==> src/rtl/irig_parse_pkg.sv <==
// Shared types and frame-layout constants for the IRIG-B decoder.
package irig_parse_pkg;

  typedef enum logic [1:0] {SYM_0, SYM_1, SYM_P, SYM_ERR} sym_t;
  typedef enum logic {HUNT, LOCKED} state_t;

  localparam int LAST_IDX = 99;
  localparam int P6_IDX   = 59;

  // LSB index of each BCD field within the 100-symbol frame
  localparam int SEC_U_LSB  = 1;
  localparam int SEC_T_LSB  = 6;
  localparam int MIN_U_LSB  = 10;
  localparam int MIN_T_LSB  = 15;
  localparam int HOUR_U_LSB = 20;
  localparam int HOUR_T_LSB = 25;
  localparam int DAY_U_LSB  = 30;
  localparam int DAY_T_LSB  = 35;
  localparam int DAY_H_LSB  = 40;
  localparam int YEAR_U_LSB = 50;
  localparam int YEAR_T_LSB = 55;

  typedef struct packed {
    logic [3:0] year_t;
    logic [3:0] year_u;
    logic [1:0] day_h;
    logic [3:0] day_t;
    logic [3:0] day_u;
    logic [1:0] hour_t;
    logic [3:0] hour_u;
    logic [2:0] min_t;
    logic [3:0] min_u;
    logic [2:0] sec_t;
    logic [3:0] sec_u;
  } irig_time_t;

  function automatic logic is_marker(input logic [6:0] idx);
    return (idx % 7'd10) == 7'd9;
  endfunction

  function automatic logic in_field(input logic [6:0] idx, input int lsb, input int w);
    return (int'(idx) >= lsb) && (int'(idx) < lsb + w);
  endfunction

endpackage

==> src/rtl/irig_symbol_classifier.sv <==
// Synchronizes the B-code line and classifies each high pulse as 0/1/P/error.
// sym_valid pulses 3 clk after the input's falling edge; glitches yield no symbol.
module irig_symbol_classifier
  import irig_parse_pkg::*;
#(
  parameter logic [23:0] bcode_0_flag = 24'd99_999,
  parameter logic [23:0] bcode_1_flag = 24'd249_999,
  parameter logic [23:0] bcode_p_flag = 24'd399_999
) (
  input  logic clk,
  input  logic rst_n,
  input  logic ex_bcode_signal,
  output logic sym_valid,
  output sym_t sym
);

  // 25-bit thresholds so the sums cannot overflow
  localparam logic [24:0] T_GLITCH = {1'b0, bcode_0_flag} >> 1;
  localparam logic [24:0] T_01     = ({1'b0, bcode_0_flag} + {1'b0, bcode_1_flag}) >> 1;
  localparam logic [24:0] T_1P     = ({1'b0, bcode_1_flag} + {1'b0, bcode_p_flag}) >> 1;
  localparam logic [24:0] T_MAX    = {1'b0, bcode_p_flag}
                                   + (({1'b0, bcode_p_flag} - {1'b0, bcode_1_flag}) >> 1);

  logic        s1, s2, s3;
  logic [23:0] cnt;
  logic [24:0] w;
  logic        rise, fall;
  sym_t        cls;

  assign rise = s2 & ~s3;
  assign fall = ~s2 & s3;
  assign w    = {1'b0, cnt};

  always_comb begin
    cls = SYM_ERR;
    if (w < T_01)       cls = SYM_0;
    else if (w < T_1P)  cls = SYM_1;
    else if (w <= T_MAX) cls = SYM_P;
  end

  always_ff @(posedge clk or negedge rst_n) begin
    if (!rst_n) begin
      s1        <= 1'b0;
      s2        <= 1'b0;
      s3        <= 1'b0;
      cnt       <= '0;
      sym_valid <= 1'b0;
      sym       <= SYM_0;
    end else begin
      s1 <= ex_bcode_signal;
      s2 <= s1;
      s3 <= s2;
      if (rise)
        cnt <= '0;
      else if (s2 && cnt != 24'hFF_FFFF)
        cnt <= cnt + 24'd1;
      sym_valid <= fall && (w >= T_GLITCH);
      if (fall)
        sym <= cls;
    end
  end

endmodule

==> src/rtl/irig_parse.sv <==
// IRIG-B frame aligner and BCD time extractor; outputs load together with a
// one-clk time_flag the clk after the index-59 marker is classified.
module irig_parse
  import irig_parse_pkg::*;
#(
  parameter logic [23:0] bcode_0_flag = 24'd99_999,
  parameter logic [23:0] bcode_1_flag = 24'd249_999,
  parameter logic [23:0] bcode_p_flag = 24'd399_999
) (
  input  logic       clk,
  input  logic       rst_n,
  input  logic       ex_bcode_signal,
  output logic [3:0] second_units,
  output logic [2:0] second_tens,
  output logic [3:0] minute_units,
  output logic [2:0] minute_tens,
  output logic [3:0] hour_units,
  output logic [1:0] hour_tens,
  output logic [3:0] day_units,
  output logic [3:0] day_tens,
  output logic [1:0] day_hunds,
  output logic [3:0] year_units,
  output logic [3:0] year_tens,
  output logic       time_flag
);

  logic       sym_valid;
  sym_t       sym;
  state_t     state;
  logic [6:0] idx, nidx;
  logic       prev_p, b;
  irig_time_t shadow, cur;

  irig_symbol_classifier #(
    .bcode_0_flag(bcode_0_flag),
    .bcode_1_flag(bcode_1_flag),
    .bcode_p_flag(bcode_p_flag)
  ) u_cls (
    .clk             (clk),
    .rst_n           (rst_n),
    .ex_bcode_signal (ex_bcode_signal),
    .sym_valid       (sym_valid),
    .sym             (sym)
  );

  assign nidx = idx + 7'd1;
  assign b    = (sym == SYM_1);

  // Fields arrive LSB first: shifting in from the top leaves the first bit at bit 0
  always_ff @(posedge clk or negedge rst_n) begin
    if (!rst_n) begin
      state     <= HUNT;
      idx       <= '0;
      prev_p    <= 1'b0;
      shadow    <= '0;
      cur       <= '0;
      time_flag <= 1'b0;
    end else begin
      time_flag <= 1'b0;
      if (sym_valid) begin
        prev_p <= (sym == SYM_P);
        if (sym == SYM_P && prev_p) begin
          state  <= LOCKED;
          idx    <= '0;
          shadow <= '0;
        end else if (state == LOCKED) begin
          if (sym == SYM_ERR || idx >= 7'(LAST_IDX) || (is_marker(nidx) != (sym == SYM_P))) begin
            state <= HUNT;
            idx   <= '0;
          end else begin
            idx <= nidx;
            if (in_field(nidx, SEC_U_LSB, 4))  shadow.sec_u  <= {b, shadow.sec_u[3:1]};
            if (in_field(nidx, SEC_T_LSB, 3))  shadow.sec_t  <= {b, shadow.sec_t[2:1]};
            if (in_field(nidx, MIN_U_LSB, 4))  shadow.min_u  <= {b, shadow.min_u[3:1]};
            if (in_field(nidx, MIN_T_LSB, 3))  shadow.min_t  <= {b, shadow.min_t[2:1]};
            if (in_field(nidx, HOUR_U_LSB, 4)) shadow.hour_u <= {b, shadow.hour_u[3:1]};
            if (in_field(nidx, HOUR_T_LSB, 2)) shadow.hour_t <= {b, shadow.hour_t[1]};
            if (in_field(nidx, DAY_U_LSB, 4))  shadow.day_u  <= {b, shadow.day_u[3:1]};
            if (in_field(nidx, DAY_T_LSB, 4))  shadow.day_t  <= {b, shadow.day_t[3:1]};
            if (in_field(nidx, DAY_H_LSB, 2))  shadow.day_h  <= {b, shadow.day_h[1]};
            if (in_field(nidx, YEAR_U_LSB, 4)) shadow.year_u <= {b, shadow.year_u[3:1]};
            if (in_field(nidx, YEAR_T_LSB, 4)) shadow.year_t <= {b, shadow.year_t[3:1]};
            if (nidx == 7'(P6_IDX)) begin
              cur       <= shadow;
              time_flag <= 1'b1;
            end
          end
        end
      end
    end
  end

  assign second_units = cur.sec_u;
  assign second_tens  = cur.sec_t;
  assign minute_units = cur.min_u;
  assign minute_tens  = cur.min_t;
  assign hour_units   = cur.hour_u;
  assign hour_tens    = cur.hour_t;
  assign day_units    = cur.day_u;
  assign day_tens     = cur.day_t;
  assign day_hunds    = cur.day_h;
  assign year_units   = cur.year_u;
  assign year_tens    = cur.year_t;

endmodule

==> config.mk <==
export PLATFORM = asap7
export DESIGN_NAME = irig_parse
export DESIGN_NICKNAME = d
export VERILOG_FILES = /design/src/rtl/irig_parse_pkg.sv /design/src/rtl/irig_symbol_classifier.sv /design/src/rtl/irig_parse.sv
export SDC_FILE = /design/constraint.sdc
export NUM_CORES = 1
export LEC_CHECK = 0
export ABC_CLOCK_PERIOD_IN_PS = 430
export BUFFER_PORTS_ARGS = -buffer_cell BUFx2_ASAP7_75t_R
export CAP_MARGIN = 5
export CORE_MARGIN = 3
export CORE_UTILIZATION = 54
export CORNER = TC
export CTS_BUF_LIST = BUFx2_ASAP7_75t_R BUFx4_ASAP7_75t_R BUFx8_ASAP7_75t_R
export DETAILED_ROUTE_END_ITERATION = 8
export GPL_ROUTABILITY_DRIVEN = 1
export PLACE_DENSITY_LB_ADDON = 0.3
export SLEW_MARGIN = 15
export SYNTH_ARGS = -nofsm -noshare
export SYNTH_HDL_FRONTEND = slang
export SYNTH_SLANG_ARGS = --single-unit
==> constraint.sdc <==
# times in ps, capacitances in fF
create_clock -name clk -period 430 [get_ports clk]
set_input_delay 86 -clock clk [delete_from_list [all_inputs] [get_ports clk]]
set_output_delay 86 -clock clk [all_outputs]
set_load 1 [all_outputs]
---- Yosys cells after proc, flatten, opt, wreduce, memory -nomap -nowiden ----
Cells that the tools add are included.
Widths: inputs -> output; s select.
storage, ports and cells
  flip-flop bits (word level) ............. 116
  logic and storage cells ................. 148
operators by class
  $add $sub $neg .......................... 2
  bitwise logic cells ..................... 6
  divide/modulo/power cells ............... 1
  $lt $le $gt $ge ......................... 27
  reductions and logical operators ........ 42
  mux-type cells .......................... 30
  equal/unequal tests ..................... 8
operator list
  operator               count
  $mux 38                3
  $mux 24                2
  $reduce_and 4->1       11
  $lt 7x6->1 const B     5
  $ge 7x6->1 const B     4
  $mux 4                 7
  $reduce_bool 2->1      13
  $add 24x1->24 const B  1
  $ge 24x16->1 const B   1
  $le 24x19->1 const B   1
  $lt 24x18->1 const B   1
  $lt 24x19->1 const B   1
  $ne 24x24->1 const B   1
  $ge 7x5->1 const B     3
  $lt 7x5->1 const B     3
  $mux 7                 3
  $ge 7x4->1 const B     2
  $logic_and 1x1->1      14
  $lt 7x4->1 const B     2
  $mux 1                 9
  $mux 2                 4
  $add 7x1->7 const B    1
  $eq 7x4->1 const B     1
  $eq 7x6->1 const B     1
  15 further kinds       22

---- Depth between registers and ports, before layout ----
Gate-level depths: netlist of run 1.
  word-level depth ........................ 9
  mapped depth ............................ 10
  gate-level depth less buffers ........... 7

---- By module ----
A second synthesis of run 1 with hierarchy kept.
unflattened totals
  cells, all modules ...................... 680
  area total of the unflattened synthesis .. 96.111 um^2
modules (own cells, without submodules)
  module                  area each (um^2)  cells an instance  seq. area each (um^2)  times used
  irig_parse              68.803            480                32.601                 1
  irig_symbol_classifier  27.308            200                11.372                 1

---- Worst setup path before layout of run 1 ----
OpenSTA, ideal clock, no wires.
  path type ............................... flip-flop to flip-flop
  start ................................... register idx[2]
  end ..................................... register shadow[27] in the netlist's numbering
  path slack .............................. 71.4 ps
  period minus slack after synthesis ...... 358.6 ps
  cell stages (with the launch flop) ...... 9
  required time ........................... 402.9 ps
  data arrival time ....................... 331.5 ps
  library setup time ...................... 27.1 ps
  cell sequence ........................... DFFASRHQNx1 -> BUFx2 -> OR4x1 -> AO21x1 -> AND3x1 -> AO221x1 -> BUFx2 -> AND2x2 -> OAI22x1
between the ends
  cells in the longest elaborated chain, start to end .. 7
  elaborated cells on any way between the ends .. 13
RTL lines
  what                                 RTL line              RTL
  from (decl)                          irig_parse.sv:30      logic [6:0] idx, nidx;
  from (signal assigned)               irig_parse.sv:71      idx <= nidx;
  $add 7x1->7                          irig_parse.sv:46      assign nidx = idx + 7'd1;
  $mod 7x4->7                          irig_parse_pkg.sv:38  return (idx % 7'd10) == 7'd9;
  $eq 7x4->1                           irig_parse_pkg.sv:38
  $ne 1x1->1                           irig_parse.sv:67      if (sym == SYM_ERR || idx >= 7'(LAST_IDX) || (is_marker(nidx) != (sym == SYM_P))) begin
  $logic_or 1x1->1                     irig_parse.sv:67
  $ne 2x2->1 (no source line)          n/a
  $reduce_and 4->1 (no source line) *  n/a
  to (decl)                            irig_parse.sv:32      irig_time_t shadow, cur;
Mark *: on every way between the ends. The rest lies on a longest branch, timed or not.
A chain may end at the register's enable or synchronous reset.

---- Worst setup path after layout of run 1 ----
  start ................................... register idx[4]
  end ..................................... register shadow[24] in the netlist's numbering
Same word-level chain as after synthesis.

==> metrics, run 1 <==
non-filler cells, final 877; crit-path max cell delay 87 ps; final core utilization 63.6%; H-tree Lvls 4; area delta synth->final 15.0%; Cell variety after synth 37; switching portion of total power 33.2%; Slew headroom 54.1%; GR peak layer M2; Vias 6354; layout net count 773; Flop pwr share 35.9%; Synth area leader DFFASRHQNx1; CTS buffer count 17; CP Cell Sequence BUFx3 > AND3x1 > AO21x1 > AND4x1 > OA31x2 > AO21x2 > BUFx3 > NAND2x1 > OAI22x1; M2 Wirelength 645 um; top-area cell type share of the netlist area 48.6%; Clock Power Share 56.0%; M4 GRT Util 1.30%; antenna viol nets, final 0; Ys Warns 1; reg2reg setup slack 37 ps; power per cell area 5220 nW/um^2; CTS tree done; Synth area leaders DFFASRHQNx1 (49%), AOI21x1 (5.7%), AND3x1 (5.3%); final clock skew 5.82 ps; Max IR drop VDD 2.23 mV; Synth Register Bits 116; PostCTS Resize Cnt 0; # diodes 0; vias per cell 7.25; die width 18.9 um; Initial DRT Pass Iterations 4; Gate Count Post-Synth 619; # setup viols final 0; critical setup path kind flop to flop; Worst Path Arrival 447 ps; DP Cell Count 845; final worst slack 37.3 ps; Post-Route WL 1730 um; Switch Pwr 180 uW; Clock Path Buffers 2; IO Count 42; Worst Path Required 484 ps; worst hold path type input port to flop; DR WL M3 872 um; Mapped Avg Cell Area 0.146 sq um; Initial DRC Count 130; grt ovf 0; M4 routed WL 178 um; die area 359 sq um; Comb pwr share 8.1%; CP dominant cell by count BUFx3; clk slew on worst S/H paths 17 ps; GPL Wtd Cong 0.562; final HPWL from detailed placement 1280 um; Pint 363 uW; core area 164 sq um; status finished, final reports clean; Fin. Hold Viols 0; Mapped Area 90.6 sq um; largest net degree at the start of global routing 48; unrepaired setup endpoints after global routing false; sequential cell area fraction in the yosys report 48.6%; Main synth FF type DFFASRHQNx1; M3 Resource Use GR 11.4%; Tmin final 393 ps; die height 18.9 um; # port buffers 41; Setup TNS 0 ps; Worst Setup End Kind flop; total track usage 5.80%; startpoint types flop; clock latency on the worst-skew pair 79 ps; Async S/R FF share, synth 100%; Starting Density 55.3%; first-pass GRT wire length 2800 um; drt drc 0; fmax 2550 MHz; CTS hold repair buffers 0; P_leak 79.4 nW; per-cell routed wire length 1.97 um; Final Max Tran Viols 0; root buf cell BUFx4; # Post-CTS Setup Buffers 0; Worst Max-Slew Pin Slew 147 ps; CTS sink cnt 116; global routing M2 resource utilization 14.1%; most frequent cells in the layout DFFASRHQNx1 (116), TIEHIx1 (116), INVx1 (80); FP Rows 47; crit share post-route 91.3%; vias in the first global route 5605; MaxCap Viol Count 0; top fanout value on the critical path 34; Critical-path top delay cell DFFASRHQNx1; share of layout cells above drive strength 1 19.4%; Setup WS pre-CTS 42.1 ps
## flip-flops by register name (all words and copies together) (netlist names)
name and cells:
shadow 38, u_cls.cnt 24, idx 7, day_tens 4, day_units 4, hour_units 4, minute_units 4, second_units 4
year_tens 4, year_units 4, minute_tens 3, second_tens 3, day_hunds 2, hour_tens 2, u_cls.sym 2, prev_p 1
state 1, time_flag 1, u_cls.s1 1, u_cls.s2 1, u_cls.s3 1, u_cls.sym_valid 1
## power groups by stage
stage          combinational [mW]  sequential [mW]  clock [mW]
6_report                   0.0439            0.195       0.304
5_1_grt                    0.0469            0.195       0.318
4_1_cts                    0.0435            0.195       0.307
3_5_place_dp               0.0433            0.199           0
3_3_place_gp               0.0424            0.199           0
2_1_floorplan              0.0347            0.198           0
## worst max-delay path: cells and delay by family (launching register included)
kind / cells / cell delay (ps)
AOI/OAI and AO/OA: 4 / 102
buffers and inverters: 2 / 87
DFF: 1 / 87
and+or+nand+nor: 3 / 89
## synthesized netlist by cell type, types with 7 or more instances
cell / instances
OR2x2: 9
AO21x1: 46
NOR2x1: 14
AND4x1: 13
NAND2x1: 33
OR4x1: 19
AND3x1: 55
BUFx2: 33
XNOR2x2: 7
OAI21x1: 19
OA21x2: 22
DFFASRHQNx1: 116
INVx1: 80
AOI21x1: 44
OAI22x1: 22
AND2x2: 16
AO32x1: 17
OR3x1: 20
## final cells by class
class                   instances  area (sq um)
inverters                      81          3.56
clock buffers                  19          3.25
tie cells                     116          5.07
clock inverters                13          1.24
fillers                       859          59.6
well taps                      94          2.74
repair buffers                 58          4.72
multi-input cells             380          39.6
flip-flops and latches        116          44.0
## cell families (layout without fill, tap and decap cells)
group                  count (synthesis)  after routing  synth area share [%]
flip-flops                           116            116                  48.6
other                                  1            116                0.0483
AO/OA/AOI/OAI                        182            182                  22.9
buffers and inverters                122            171                  7.71
AND/OR/NAND/NOR                      191            191                  19.5
XOR/XNOR                               7              7                  1.24
## path summary, 6_finish.rpt
check                                    from                     endpoint  cells after the start
max in group asynchronous               rst_n     u_cls.cnt[1]$_DFFE_PN0P_                      2
min reg2reg                u_cls.s1$_DFF_PN0_           u_cls.s2$_DFF_PN0_                      1
min in group asynchronous               rst_n  minute_units[2]$_DFFE_PN0P_                      1
max                        idx[4]$_DFFE_PN0P_       shadow[24]$_DFFE_PN0P_                      9
min                           ex_bcode_signal           u_cls.s1$_DFF_PN0_                      1
max reg2reg                idx[4]$_DFFE_PN0P_       shadow[24]$_DFFE_PN0P_                      9
## routing by layer
layer | part of all wire, % | vias up
M1 | - | 2348
M2 | 37 | 3531
M3 | 51 | 435
M4 | 10 | 40
M5 | 1.7 | 0
M6 | 0 | 0
M7 | 0 | -
## stage by stage
stage               instance area, sq um  hold WS [ps]  power [mW]
floorplan                           95.6          46.6       0.233
detailed placement                  99.6          50.4       0.243
global placement                    99.6          48.0       0.242
global route                         104          3.00       0.560
finish                               104          7.84       0.543
CTS                                  104          6.63       0.546
Power figures use the tool's default switching activity.
==> run 2, diff against run 1 <==
- CORE_UTILIZATION: 54 -> 46
- PLACE_DENSITY: unset -> 0.74
- PLACE_DENSITY_LB_ADDON: 0.3 -> unset
==> run 2 against run 1 <==
First-iteration DRC count increased by 24%. Largest power group unchanged. Register-to-register slack got worse by 8 ps. Cell count increased by 0.91%. Count of clock-buffer cells in the layout decreased by 1. Die area increased by 12%. Sequential share of layout area decreased by 0.31 points. Design area increased by 0.74%. Non-clock buffer count unchanged. Power increased by 1.1%. Via count decreased by 1.0%. Clock skew increased by 1.8 ps.
==> metrics, run 2 (synthesized netlist as in run 1, its figures left out) <==
critical path launch point idx[3]$_DFFE_PN0P_; FP Rows 51; CP Cell Sequence AND3x1 > AO21x1 > AND4x1 > OA31x2 > AO21x2 > NAND2x1 > BUFx6f > AOI21x1; Final Max Tran Viols 0; crit-path leading delay family compound AO/OA/AOI/OAI gates; most frequent cells in the layout DFFASRHQNx1 (116), TIEHIx1 (116), INVx1 (80); die area 401 sq um; Hold Startpoint ex_bcode_signal; Worst Reg-to-Reg Cells 8; Post-Route WL 1750 um; final HPWL from detailed placement 1280 um; vias in the first global route 5708; drt drc 0; Worst Setup End Kind flop; final worst slack 29.3 ps; share of layout cells above drive strength 1 19.4%; Vias 6288; MaxCap Viol Count 0; reg2reg setup slack 29 ps; Tmin final 401 ps; crit share post-route 93.2%; CP endpoint year_tens[2]$_DFFE_PN0P_; vias per cell 7.11; clk slew on worst S/H paths 17 ps; Worst R2R End year_tens[2]$_DFFE_PN0P_; # port buffers 41; P_leak 79.8 nW; largest net degree at the start of global routing 81; CTS buffer count 17; core area 193 sq um; Worst Max-Slew Pin Slew 194 ps; root buf cell BUFx4; Tot Pwr 550 uW; Multi-input gate area 39.6 sq um; IO Count 42; die height 20.0 um; antenna viol nets, final 0; unrepaired setup endpoints after global routing false; Critical-path top delay cell DFFASRHQNx1; H-tree Lvls 4; critical setup path kind flop to flop; grt ovf 0; CTS sink cnt 116; layout net count 773; Layout fillers 954; per-cell routed wire length 1.97 um; PostCTS Resize Cnt 0; Setup TNS 0 ps; power per cell area 5240 nW/um^2; CTS tree done; die width 20.0 um; total track usage 5.28%; Setup WS pre-CTS 38.4 ps; Worst Path Required 486 ps; Slew headroom 39.3%; reg2reg start idx[3]$_DFFE_PN0P_; # Post-CTS Setup Buffers 0; clock latency on the worst-skew pair 82 ps; Max IR drop VDD 2.49 mV; Top reg by flops shadow; CTS hold repair buffers 0; Sequential cell area 44.0 sq um; worst hold path type input port to flop; final clock skew 7.60 ps; GPL Wtd Cong 0.585; final core utilization 54.5%; Worst Path Arrival 456 ps; startpoint types flop; area delta synth->final 15.8%; Fin. Hold Viols 0; first-pass GRT wire length 2860 um; max reg flops 38; status finished, final reports clean; Clock Path Buffers 2; worst path bufs/invs 1; crit-path max cell delay 100 ps; Starting Density 47.0%; fmax 2500 MHz; top fanout value on the critical path 39; Critical Path Stages 8; Initial DRC Count 161; Regs by FF count shadow (38), u_cls.cnt (24), idx (7); # diodes 0; Initial DRT Pass Iterations 4; # setup viols final 0
[run 2: changes by cell type in the layout (fill, tap and decap cells not counted), sizes merged]
cell and delta:
BUF -1, INV -1, CKINVDC +2
[run 2: final cells by class]
| class | instances | area share [%] |
|---|---|---|
| Sequential cell | 116 | 41.9 |
| Multi-Input combinational cell | 380 | 37.7 |
| Tie cell | 116 | 4.84 |
| Timing Repair Buffer | 58 | 4.56 |
| Inverter | 81 | 3.39 |
| Clock buffer | 18 | 2.93 |
| Tap cell | 102 | 2.84 |
| Clock inverter | 14 | 1.81 |
[run 2: through the flow]
stage,instance area [sq um],std cells,hold WS [ps]
after floorplan,95.6,734,46.6
after global placement,99.9,853,46.8
after detailed placement,99.9,853,47.8
after CTS,105,885,6.37
after global routing,105,885,0.708
final,105,885,7.98
[run 2: power by group]
part / switching [mW] / leakage (nW) / internal, mW
combinational: 0.0285 / 57.3 / 0.0150
sequential: 0.00810 / 16.5 / 0.186
clock: 0.154 / 6.05 / 0.158
[run 2: per-layer routing]
layer / wire length [um] / vias to the layer above / track usage, % / part of all wire (%)
M7: 0 / - / 0 / 0
M6: 0 / 0 / 0 / 0
M5: 32 / 0 / 1.30 / 1.8
M4: 134 / 42 / 1.51 / 7.7
M3: 898 / 388 / 10.8 / 51
M2: 682 / 3510 / 11.9 / 39
M1: - / 2348 / - / -
[run 2: worst min-delay path by stage]
| stage | cells after the start | endpoint | slack, ps |
|---|---|---|---|
| floorplan | 1 | u_cls.s2$_DFF_PN0_ | 47 |
| global placement | 1 | u_cls.s2$_DFF_PN0_ | 47 |
| detailed placement | 1 | u_cls.s2$_DFF_PN0_ | 48 |
| CTS | 1 | u_cls.s1$_DFF_PN0_ | 6 |
| global route | 1 | u_cls.s1$_DFF_PN0_ | 0.7 |
| finish | 1 | u_cls.s1$_DFF_PN0_ | 8 |
==> run 3, diff against run 2 <==
- CTS_BUF_LIST: BUFx2_ASAP7_75t_R BUFx4_ASAP7_75t_R BUFx8_ASAP7_75t_R -> BUFx2_ASAP7_75t_R
==> run 3 against run 2 <==
Highest routed layer unchanged. Sequential power is essentially flat. Utilization shrank 0.89 points. Non-clock buffer count grew 1. Global-route usage is 0.059 points lower. Power is 19% lower. Critical path type unchanged.
==> metrics, run 3 (synthesized netlist as in run 1, its figures left out) <==
status finished, final reports clean; share of layout cells above drive strength 1 19.5%; critical setup path kind flop to flop; FP Rows 51; Vias 6257; reg2reg setup slack 22 ps; MaxCap Viol Count 0; Starting Density 47.0%; fmax 2450 MHz; Setup TNS 0 ps; IO Count 42; area delta synth->final 14.0%; top fanout value on the critical path 39; Initial DRC Count 129; total track usage 5.22%; per-cell routed wire length 1.95 um; CTS buffer count 17; Post-Route WL 1730 um; Top reg by flops shadow; Worst Reg-to-Reg Cells 8; GPL Wtd Cong 0.585; crit-path max cell delay 107 ps; # setup viols final 0; vias per cell 7.06; Tmin final 408 ps; M4 routed WL 139 um; clock latency on the worst-skew pair 85 ps; CP Cell Sequence AND3x1 > AO21x1 > AND4x1 > OA31x2 > AO21x2 > NAND2x1 > BUFx6f > AOI21x1; Initial DRT Pass Iterations 4; Clock Path Buffers 2; die width 20.0 um; drt drc 0; CTS tree done; M4 GRT Util 1.60%; most frequent cells in the layout DFFASRHQNx1 (116), TIEHIx1 (116), INVx1 (80); root buf cell BUFx2; Critical-path top delay cell DFFASRHQNx1; DR WL M3 885 um; Final Max Tran Viols 0; Regs by FF count shadow (38), u_cls.cnt (24), idx (7); core area 193 sq um; GR peak layer M2; crit share post-route 94.9%; M3 Resource Use GR 10.8%; Slew headroom 39.6%; H-tree Lvls 4; M2 Wirelength 669 um; Fin. Hold Viols 0; non-filler cells, final 886; max reg flops 38; final HPWL from detailed placement 1280 um; CTS sink cnt 116; # port buffers 41; Worst Max-Slew Pin Slew 193 ps; die height 20.0 um; Worst Path Arrival 471 ps; reg2reg start idx[3]$_DFFE_PN0P_; # diodes 0; worst hold path type input port to async pin; Final Instance Area 103 sq um; first-pass GRT wire length 2840 um; largest net degree at the start of global routing 81; global routing M2 resource utilization 11.8%; grt ovf 0; antenna viol nets, final 0; unrepaired setup endpoints after global routing false; vias in the first global route 5713; P_leak 76.9 nW; layout net count 774; DP Cell Count 853; die area 401 sq um; Worst Setup End Kind flop; Worst R2R End year_units[2]$_DFFE_PN0P_; # Post-CTS Setup Buffers 0; power per cell area 4310 nW/um^2; final clock skew 8.17 ps; Max IR drop VDD 1.68 mV; startpoint types flop; area post-placement 99.9 sq um; clk slew on worst S/H paths 39 ps; Worst Path Required 493 ps
## run 3: timing repair
action                                 CTS  global route
setup endpoints to repair                0             0
endpoints found under the hold margin    1             0
gates resized for setup                  0             0
hold buffers                             1             0
## run 3: metal layers
layer | vias to the layer above | part of all wire [%]
M1 | 2350 | -
M2 | 3490 | 39
M3 | 375 | 51
M4 | 42 | 8.1
M5 | 0 | 1.7
M6 | 0 | 0
M7 | - | 0
## run 3: critical path, delay by kind of cell (launching register included)
kind	cells	cell delay (ps)
AOI/OAI and AO/OA	4	130
DFF	1	107
and+or+nand+nor	3	93
buffers and inverters	1	33
## run 3: worst max path at each step
| stage | startpoint | endpoint | slack [ps] | cells past startpoint |
|---|---|---|---|---|
| 3_5_place_dp | idx[3]$_DFFE_PN0P_ | year_units[2]$_DFFE_PN0P_ | 38 | 8 |
| 4_1_cts | idx[3]$_DFFE_PN0P_ | year_units[2]$_DFFE_PN0P_ | 30 | 8 |
| 6_report | idx[3]$_DFFE_PN0P_ | year_units[2]$_DFFE_PN0P_ | 22 | 8 |
| 5_1_grt | idx[3]$_DFFE_PN0P_ | year_units[2]$_DFFE_PN0P_ | 17 | 8 |
| 3_3_place_gp | idx[3]$_DFFE_PN0P_ | second_tens[0]$_DFFE_PN0P_ | 46 | 8 |
| 2_1_floorplan | idx[2]$_DFFE_PN0P_ | shadow[27]$_DFFE_PN0P_ | 71 | 8 |
## run 3: cell type report
type	instances	area (sq um)
Clock buffer	17	1.24
Inverter	81	3.56
Multi-Input combinational cell	380	39.6
Sequential cell	116	44.0
Tap cell	102	2.97
Clock inverter	15	1.95
Tie cell	116	5.07
Fill cell	958	89.4
Timing Repair Buffer	59	4.86
## run 3: power breakdown
part | switching [mW] | total [mW] | internal, mW | leakage (nW)
logic | 0.0284 | 0.0436 | 0.0151 | 57.3
clock network | 0.147 | 0.209 | 0.0615 | 3.08
registers | 0.00810 | 0.192 | 0.184 | 16.5
## run 3: per-stage QoR
step	hold WS [ps]	setup slack, ps	power [mW]	utilization (%)
CTS	6.72	30.3	0.447	53.6
floorplan	46.6	71.4	0.233	-
detailed placement	47.8	38.4	0.242	51.9
global route	2.97	16.6	0.461	53.6
finish	7.18	21.8	0.445	53.6
global placement	46.8	45.5	0.242	51.9
